### src/rtl/pwm_duty_ramp_pkg.sv
// Shared definitions for the PWM duty ramp block.
//  - default channel count and compare width (must match the downstream PWM bank)
//  - global ramp FSM state encoding, also used by the PWM top
//  - prescaler width helper
package pwm_duty_ramp_pkg;

  localparam int unsigned PWM_NUM_CH  = 8;
  localparam int unsigned PWM_CTR_LEN = 8;

  typedef enum logic [1:0] {
    ST_RUN   = 2'd0,
    ST_STOP  = 2'd1,
    ST_DRAIN = 2'd2
  } ramp_state_e;

  // A divide-by-1 prescaler never counts, but still needs a 1-bit register.
  function automatic int unsigned presc_width(input int unsigned div);
    if (div <= 1) return 1;
    return $clog2(div);
  endfunction

endpackage

### src/rtl/pwm_duty_ramp_ch.sv
// One ramp channel: holds the target duty and slews the live duty toward it.
// Ports:
//   clk, rstn   clock, async active-low reset
//   tick        ramp step strobe (one cycle)
//   wr_en       load wr_duty into the target
//   wr_duty     new target duty
//   force_zero  hold target at 0 (estop); wins over wr_en
//   duty        live compare value
//   busy        registered duty != target
module pwm_duty_ramp_ch
  import pwm_duty_ramp_pkg::*;
#(
  parameter int unsigned CTR_LEN = PWM_CTR_LEN,
  parameter int unsigned STEP    = 1
) (
  input  logic               clk,
  input  logic               rstn,
  input  logic               tick,
  input  logic               wr_en,
  input  logic [CTR_LEN-1:0] wr_duty,
  input  logic               force_zero,
  output logic [CTR_LEN-1:0] duty,
  output logic               busy
);

  localparam logic [CTR_LEN-1:0] STEP_V = CTR_LEN'(STEP);

  logic [CTR_LEN-1:0] duty_q, duty_d;
  logic [CTR_LEN-1:0] target_q, target_d;
  logic [CTR_LEN-1:0] gap;
  logic               busy_q;

  // The step always compares against the old target, so a command landing on
  // a tick edge only takes effect from the following tick. Snapping to the
  // target when the gap is within one step keeps the result inside 0..max.
  always_comb begin
    target_d = target_q;
    if (force_zero) begin
      target_d = '0;
    end else if (wr_en) begin
      target_d = wr_duty;
    end

    duty_d = duty_q;
    gap    = '0;
    if (tick) begin
      if (duty_q < target_q) begin
        gap    = target_q - duty_q;
        duty_d = (gap <= STEP_V) ? target_q : duty_q + STEP_V;
      end else if (duty_q > target_q) begin
        gap    = duty_q - target_q;
        duty_d = (gap <= STEP_V) ? target_q : duty_q - STEP_V;
      end
    end
  end

  always_ff @(posedge clk or negedge rstn) begin
    if (!rstn) begin
      duty_q   <= '0;
      target_q <= '0;
      busy_q   <= 1'b0;
    end else begin
      duty_q   <= duty_d;
      target_q <= target_d;
      // Compare next-state values so busy drops on the same edge duty arrives.
      busy_q   <= (duty_d != target_d);
    end
  end

  assign duty = duty_q;
  assign busy = busy_q;

endmodule

### src/rtl/pwm_duty_ramp.sv
// PWM duty ramp: per-channel target registers with slewed live duty values
// feeding the PWM compare inputs, plus estop soft-stop sequencing.
//
//  state | meaning
//  RUN   | commands accepted, channels ramp toward their targets
//  STOP  | estop seen: targets held 0, commands refused, stopped once all duty == 0
//  DRAIN | one cycle after estop release before commands are accepted again
//
// Ports:
//   clk, rstn   clock, async active-low reset
//   cmd_valid   command present          cmd_ready  command accepted this edge
//   cmd_ch      target channel           cmd_duty   new target duty
//   estop       level, ramp all to 0 and refuse commands
//   duty        live compare values, ch i at [i*CTR_LEN +: CTR_LEN]
//   busy        per-channel duty != target
//   cmd_err     1-cycle pulse after an accepted command to a missing channel
//   stopped     STOP state with every channel at 0
module pwm_duty_ramp
  import pwm_duty_ramp_pkg::*;
#(
  parameter int unsigned NUM_CH   = PWM_NUM_CH,
  parameter int unsigned CTR_LEN  = PWM_CTR_LEN,
  parameter int unsigned TICK_DIV = 16,
  parameter int unsigned STEP     = 1
) (
  input  logic                      clk,
  input  logic                      rstn,
  input  logic                      cmd_valid,
  output logic                      cmd_ready,
  input  logic [3:0]                cmd_ch,
  input  logic [CTR_LEN-1:0]        cmd_duty,
  input  logic                      estop,
  output logic [NUM_CH*CTR_LEN-1:0] duty,
  output logic [NUM_CH-1:0]         busy,
  output logic                      cmd_err,
  output logic                      stopped
);

  localparam int unsigned    PW         = presc_width(TICK_DIV);
  localparam logic [PW-1:0]  PRESC_LAST = PW'(TICK_DIV - 1);

  logic [PW-1:0] presc_q;
  logic          tick;
  ramp_state_e   state_q;
  logic          cmd_ready_q;
  logic          stopped_q;
  logic          cmd_err_q;
  logic          accept;
  logic          ch_ok;
  logic          force_zero;
  logic          all_zero;

  // Free-running prescaler, independent of the FSM state.
  assign tick = (presc_q == PRESC_LAST);

  always_ff @(posedge clk or negedge rstn) begin
    if (!rstn) begin
      presc_q <= '0;
    end else if (tick) begin
      presc_q <= '0;
    end else begin
      presc_q <= presc_q + PW'(1);
    end
  end

  assign accept     = cmd_valid & cmd_ready_q;
  assign ch_ok      = ({1'b0, cmd_ch} < 5'(NUM_CH));
  // estop zeroes targets on the very edge it is seen, even before STOP is entered.
  assign force_zero = estop | (state_q == ST_STOP);
  assign all_zero   = ~|duty;

  always_ff @(posedge clk or negedge rstn) begin
    if (!rstn) begin
      state_q     <= ST_RUN;
      cmd_ready_q <= 1'b0;
      stopped_q   <= 1'b0;
      cmd_err_q   <= 1'b0;
    end else begin
      cmd_err_q <= accept & ~ch_ok;
      unique case (state_q)
        ST_RUN: begin
          stopped_q <= 1'b0;
          if (estop) begin
            state_q     <= ST_STOP;
            cmd_ready_q <= 1'b0;
          end else begin
            cmd_ready_q <= 1'b1;
          end
        end
        ST_STOP: begin
          cmd_ready_q <= 1'b0;
          if (!estop && stopped_q) begin
            state_q   <= ST_DRAIN;
            stopped_q <= 1'b0;
          end else begin
            stopped_q <= all_zero;
          end
        end
        ST_DRAIN: begin
          stopped_q <= 1'b0;
          if (estop) begin
            state_q     <= ST_STOP;
            cmd_ready_q <= 1'b0;
          end else begin
            state_q     <= ST_RUN;
            cmd_ready_q <= 1'b1;
          end
        end
        default: begin
          state_q     <= ST_RUN;
          cmd_ready_q <= 1'b0;
          stopped_q   <= 1'b0;
        end
      endcase
    end
  end

  assign cmd_ready = cmd_ready_q;
  assign cmd_err   = cmd_err_q;
  assign stopped   = stopped_q;

  for (genvar i = 0; i < NUM_CH; i++) begin : g_ch
    logic wr_en;
    assign wr_en = accept & ch_ok & (cmd_ch == 4'(i));

    pwm_duty_ramp_ch #(
      .CTR_LEN (CTR_LEN),
      .STEP    (STEP)
    ) u_ch (
      .clk        (clk),
      .rstn       (rstn),
      .tick       (tick),
      .wr_en      (wr_en),
      .wr_duty    (cmd_duty),
      .force_zero (force_zero),
      .duty       (duty[i*CTR_LEN +: CTR_LEN]),
      .busy       (busy[i])
    );
  end

endmodule

### config.mk
export PLATFORM = asap7
export DESIGN_NAME = pwm_duty_ramp
export DESIGN_NICKNAME = d
export VERILOG_FILES = /design/src/rtl/pwm_duty_ramp_pkg.sv /design/src/rtl/pwm_duty_ramp_ch.sv /design/src/rtl/pwm_duty_ramp.sv
export SDC_FILE = /design/constraint.sdc
export NUM_CORES = 1
export LEC_CHECK = 0
export BUFFER_PORTS_ARGS = -buffer_cell BUFx2_ASAP7_75t_R
export CORE_MARGIN = 1
export CORE_UTILIZATION = 45
export CORNER = WC
export CTS_BUF_LIST = BUFx8_ASAP7_75t_R
export DETAILED_ROUTE_END_ITERATION = 10
export GPL_ROUTABILITY_DRIVEN = 0
export GPL_TIMING_DRIVEN = 0
export PLACE_DENSITY = 0.66
export RECOVER_POWER = 100
export SETUP_SLACK_MARGIN = 10.0
export SKIP_CTS_REPAIR_TIMING = 1
export SKIP_LAST_GASP = 1
export SYNTH_ARGS = -nofsm -noshare
export SYNTH_HDL_FRONTEND = slang
export SYNTH_SLANG_ARGS = --single-unit
### constraint.sdc
# times in ps, capacitances in fF
create_clock -name clk -period 790 [get_ports clk]
set_input_delay 0 -clock clk [delete_from_list [all_inputs] [get_ports clk]]
set_output_delay 0 -clock clk [all_outputs]
set_load 0.5 [all_outputs]
==> impl_metrics.tcl, run 1 <==
set metrics [dict create \
    grt_pass1_wl_um 10900 \
    layout.nets 2716 \
    regToRegSetupSlack_ps -71 \
    finalClockSkew_ps 7.90 \
    rows 92 \
    cpMaxStageDelayCell "DFFASRHQNx1" \
    stdcell_area_um2 318 \
    cp_top_family "simple AND/OR/NAND/NOR gates" \
    antenna_left 0 \
    period_minus_slack_ps 861 \
    final_util_pct 51.4 \
    clockBufferDepth 2 \
    critical_path_class "reg -> reg" \
    p_leak_nw 3960 \
    area_growth_pct 13.6 \
    vias 23300 \
    critical_path.max_stage_delay_ps 95 \
    min_period_over_period_pct 109 \
    synth_cell_type_count 49 \
    die_width_um 26.9 \
    antennaDiodeCount 0 \
    cp.depth 18 \
    tightest_slew_ps 429 \
    clock_sinks 145 \
    maxSlewHeadroom_pct -34.0 \
    fmax_mhz 1160 \
    crit_path_max_fanout 7 \
    synth_top_area_share_pct 19.7 \
    path_buf_inv 4 \
    ys_seq_area_share_pct 19.7 \
    first_pass_iters 6 \
    crit_arrival_ps 947 \
    path_cells "BUFx6f, INVx3, NAND2x2, FAx1, INVx1, FAx1, MAJx2, MAJx2, XNOR2x2, OR5x1, BUFx6f, OR2x2, AO21x1, OA211x2, OAI21x1, XOR2x2, OR4x1, OR4x1" \
    wl_um 7380 \
    routedWlPerCell_um 2.56 \
    die_y_um 26.9 \
    cts_inserted_buffers 17 \
    die-area_um2 725 \
    placed_area_um2 301 \
    synth_area_um2 280 \
    grt_max_degree 60 \
    finalHoldViolations 0 \
    finalSetupViolations 7 \
    initial_core_util_pct 45.2 \
    synth_seq_cells 145 \
    start_kind "flip-flop" \
    ys_top_cells_by_area "DFFASRHQNx1, XNOR2x2, NAND2x1" \
    grt_overflow_total 0 \
    r2r_start "g_ch[0].u_ch.duty[0]" \
    irDropWorstVdd_mv 1.47 \
    core_um2 618 \
    io_buffers 90 \
    vias_per_cell 8.09 \
    clk_pin_slew_ps 24 \
    final_layout_size_suffix_gt1_share_pct 47.9 \
    fillers 3356 \
    rsz0062_at_grt "yes" \
    clock_latency_ps 100 \
    cts_tree "built" \
    syn_inst 2281 \
    endpoint "g_ch[0].u_ch.busy" \
    cts_max_level 4 \
    grt_pass1_vias 19700 \
    layout_commonest_cell "BUFx2" \
    dp.final_hpwl_um 5600 \
    setup_tns_ps -220 \
    synth_area_leader_cell "DFFASRHQNx1" \
    r2r_end "g_ch[0].u_ch.busy" \
    yosys_warnings 1 \
    layout_common_cells "BUFx2, NAND2x1, XNOR2x2, DFFASRHQNx1, TIEHIx1" \
    cp-end-kind "flip-flop" \
    violations "max-slew violations, negative setup slack" \
    drv_cap 0 \
    hp-class "in -> reg" \
    pwr_density_cell_nw_per_um2 5020 \
    root_buffer "BUFx8" \
    crit_start "g_ch[0].u_ch.duty[0]" \
    pin_count 91 \
    slew_viol_final 105 \
    worstRegToRegCells 18 \
    setup_slack_ps -71.2 \
    pre_cts_slack_ps -112 \
    grt_usage_pct 11.7 \
    cp.required_ps 876 \
    whs_ps 6.48 \
    remaining_drc_errors 0 \
    status "finished, violations left" \
    drtIter0Drc 576 \
    synth.avg_cell_area_um2 0.123 \
]
-- worst min-delay path by stage --
stage	start	end	slack, ps	depth (start not counted)
detailed placement	rstn	g_ch[6].u_ch.target_q[6]	20	1
finish	cmd_valid	cmd_err	6	5
floorplan	rstn	cmd_err	-28	0
global placement	cmd_valid	cmd_err	38	2
CTS	rstn	g_ch[6].u_ch.target_q[6]	-92	1
global route	cmd_valid	cmd_err	2	5
-- per-stage QoR --
stage / cells / power [mW]
final: 2878 / 1.60
after global routing: 2878 / 1.66
after CTS: 2731 / 1.53
after detailed placement: 2701 / 1.40
after global placement: 2699 / 1.39
after floorplan: 2425 / 1.24
-- state kept, by name, indices dropped and copies added, names as in the netlist --
signal and count:
stopped 1, g_ch.u_ch.busy 8, state_q 2, cmd_err 1
g_ch.u_ch.duty 64, presc_q 4, cmd_ready 1, g_ch.u_ch.target_q 64
-- per-layer routing --
metal,vias to the layer above,wire [um],track usage (%)
M2,13000,2720,28.3
M1,8608,-,-
M6,2,0,0
M4,131,828,2.72
M7,-,0,0
M5,4,104,1.73
M3,1531,3730,24.0
-- power by group --
| group | total [mW] | internal (mW) | leakage, nW | switching [mW] |
|---|---|---|---|---|
| Sequential | 0.193 | 0.171 | 302 | 0.0216 |
| Clock | 0.134 | 0.0679 | 74.7 | 0.0663 |
| Combinational | 1.27 | 0.643 | 3580 | 0.622 |
| Total | 1.60 | 0.882 | 3960 | 0.710 |
-- cells in the mapped netlist, drive strengths merged --
cell type / instances
OAI21: 57
AO31: 18
AND5: 16
AO32: 16
AOI211: 17
MAJ: 40
XNOR2: 156
AND3: 97
OA221: 1
NAND2: 242
AOI21: 37
XOR2: 87
TIEHI: 1
OR4: 56
DFFASRHQN: 145
OA22: 6
AO21: 111
AOI22: 17
AO221: 29
FA: 17
OR5: 29
NOR2: 43
NAND3: 19
OA211: 138
BUF: 256
AND4: 37
AO22: 27
OA31: 11
OA222: 2
OR2: 37
OA33: 2
AO222: 3
OAI22: 14
OR3: 103
AO211: 4
NOR3: 10
INV: 182
AND2: 111
AOI221: 12
OA21: 75
-- cells by family (layout without fill, tap and decap cells) --
| group | count (synthesis) | after routing | synth area share (%) |
|---|---|---|---|
| xor+xnor | 243 | 243 | 13.9 |
| compound gates | 597 | 597 | 26.4 |
| other cells | 1 | 145 | 0.0156 |
| buf+inv | 438 | 707 | 10.1 |
| flops | 145 | 145 | 19.7 |
| simple gates | 800 | 800 | 26.8 |
| fa+ha+maj | 57 | 57 | 3.12 |
-- area by class of cell --
class	instances	area, um2	area share, %
Multi-Input combinational cell	1697	198	62.3
Sequential cell	145	55.0	17.3
Buffer	245	20.5	6.46
Timing Repair Buffer	250	19.1	6.02
Inverter	182	9.20	2.90
Tie cell	145	6.34	2.00
Tap cell	184	5.37	1.69
Clock buffer	19	3.32	1.05
Clock inverter	11	0.816	0.257
-- worst min-delay path: cells and delay by family --
| kind | cells | cell delay [ps] |
|---|---|---|
| buffers and inverters | 4 | 105 |
| and+or+nand+nor | 1 | 23 |
No activity file was read; power rests on OpenSTA's default activity.
==> run 2: changes to the inputs <==
Settings changed: GPL_TIMING_DRIVEN 0 to unset.
==> impl_metrics.tcl, run 2 (synthesized netlist as in run 1, its figures left out) <==
set metrics [dict create \
    irDropWorstVdd_mv 1.47 \
    first_pass_iters 4 \
    finalSetupViolations 8 \
    r2r_start "g_ch[1].u_ch.target_q[1]" \
    violations "max-slew violations, negative setup slack" \
    hp-class "in -> reg" \
    finalNonFillerCells 2838 \
    clock_sinks 145 \
    grt_usage_pct 11.2 \
    antenna_left 0 \
    pin_count 91 \
    core_um2 618 \
    cp-end-kind "flip-flop" \
    fmax_mhz 1200 \
    cts_max_level 4 \
    min_period_over_period_pct 105 \
    rows 92 \
    io_buffers 90 \
    crit_arrival_ps 921 \
    p_leak_nw 3710 \
    maxSlewHeadroom_pct -53.3 \
    die_width_um 26.9 \
    cts_inserted_buffers 17 \
    cp.required_ps 880 \
    finalClockSkew_ps 8.24 \
    cts_tree "built" \
    endpoint "g_ch[1].u_ch.busy" \
    wl_um 6990 \
    power.total_mw 1.59 \
    start_kind "flip-flop" \
    slew_viol_final 118 \
    tightest_slew_ps 490 \
    final_layout_size_suffix_gt1_share_pct 45.7 \
    grt_overflow_total 0 \
    routedWlPerCell_um 2.46 \
    initial_core_util_pct 45.2 \
    clock_latency_ps 101 \
    stdcell_area_um2 312 \
    regToRegSetupSlack_ps -41 \
    rsz0062_at_grt "yes" \
    layout_commonest_cell "BUFx2" \
    clockBufferDepth 2 \
    antennaDiodeCount 0 \
    r2r_end "g_ch[1].u_ch.busy" \
    vias 23100 \
    remaining_drc_errors 0 \
    pwr_density_cell_nw_per_um2 5110 \
    root_buffer "BUFx8" \
    drtIter0Drc 572 \
    whs_ps 1.91 \
    placed_area_um2 303 \
    crit_path_max_fanout 10 \
    layout_common_cells "BUFx2, NAND2x1, INVx1, XNOR2x2" \
    dp.final_hpwl_um 5450 \
    pre_cts_slack_ps -40.7 \
    die-area_um2 725 \
    grt_max_degree 71 \
    clk_pin_slew_ps 28 \
    hold_start "estop" \
    placed_cells 2752 \
    drv_cap 0 \
    grt_pass1_vias 20500 \
    crit_start "g_ch[1].u_ch.target_q[1]" \
    worstRegToRegCells 14 \
    critical_path_class "reg -> reg" \
    area_growth_pct 11.4 \
    finalHoldViolations 0 \
    layout.nets 2674 \
    vias_per_cell 8.13 \
    setup_slack_ps -40.5 \
    grt_pass1_wl_um 10600 \
    status "finished, violations left" \
    die_y_um 26.9 \
    period_minus_slack_ps 831 \
]
-- run 2: cell types whose count changed in the layout (fill, tap and decap cells not counted), moves of 5 or more --
cell / before / now
BUFx6f: 32 / 5
INVx1: 130 / 156
INVx2: 38 / 19
BUFx3: 38 / 22
INVx3: 16 / 4
BUFx2: 416 / 425
BUFx4f: 6 / 0
INVx5: 3 / 8
-- run 2: where the power goes --
group          total (mW)  internal [mW]  switching (mW)
Clock               0.144         0.0665          0.0777
Combinational        1.24          0.634           0.598
Sequential          0.214          0.171          0.0425
-- run 2: final cells by class --
cell class              count  area (um2)
clock buffers              17        2.97
clock inverters            15        2.16
fillers                  3263         307
inverters                 182        8.57
multi-input cells        1697         198
flip-flops and latches    145        55.0
well taps                 184        5.37
tie cells                 145        6.34
repair buffers            453        33.8
-- run 2: worst max-delay path, stage by stage, from the launching register on --
cell and delay [ps]:
DFFASRHQNx1 120, BUFx2 50, FAx1 45, OR2x2 47, AOI221x1 41, OR3x1 56
AND5x1 34, OA211x2 65, NAND3x1 73, OR4x1 48, AND3x1 40, AOI22x1 24
XOR2x2 51, OR5x1 73, OR4x1 54
-- run 2: how the worst min path moves through the flow --
stage,to,slack [ps],cells after the start
final,cmd_ready,2,5
after detailed placement,g_ch[6].u_ch.target_q[6],26,1
after global placement,g_ch[6].u_ch.target_q[6],25,1
after global routing,cmd_ready,1,5
after floorplan,cmd_err,-28,0
after CTS,g_ch[6].u_ch.target_q[6],-88,1
-- run 2: stage by stage --
step | setup TNS, ps | utilization (%)
5_1_grt | -352 | 50.4
4_1_cts | -115 | 49.8
3_3_place_gp | -44.1 | 49.0
6_report | -208 | 50.4
3_5_place_dp | -76.8 | 49.0
2_1_floorplan | -81.3 | -
-- run 2: metal layers --
| metal | up-vias | routed length [um] | GRT usage [%] | share of wire [%] |
|---|---|---|---|---|
| M7 | - | 6 | 0.0842 | 0.086 |
| M6 | 2 | 0 | 0 | 0 |
| M5 | 2 | 94 | 1.52 | 1.3 |
| M4 | 113 | 698 | 2.25 | 10 |
| M3 | 1458 | 3620 | 24.3 | 52 |
| M2 | 13000 | 2560 | 26.1 | 37 |
| M1 | 8527 | - | - | - |
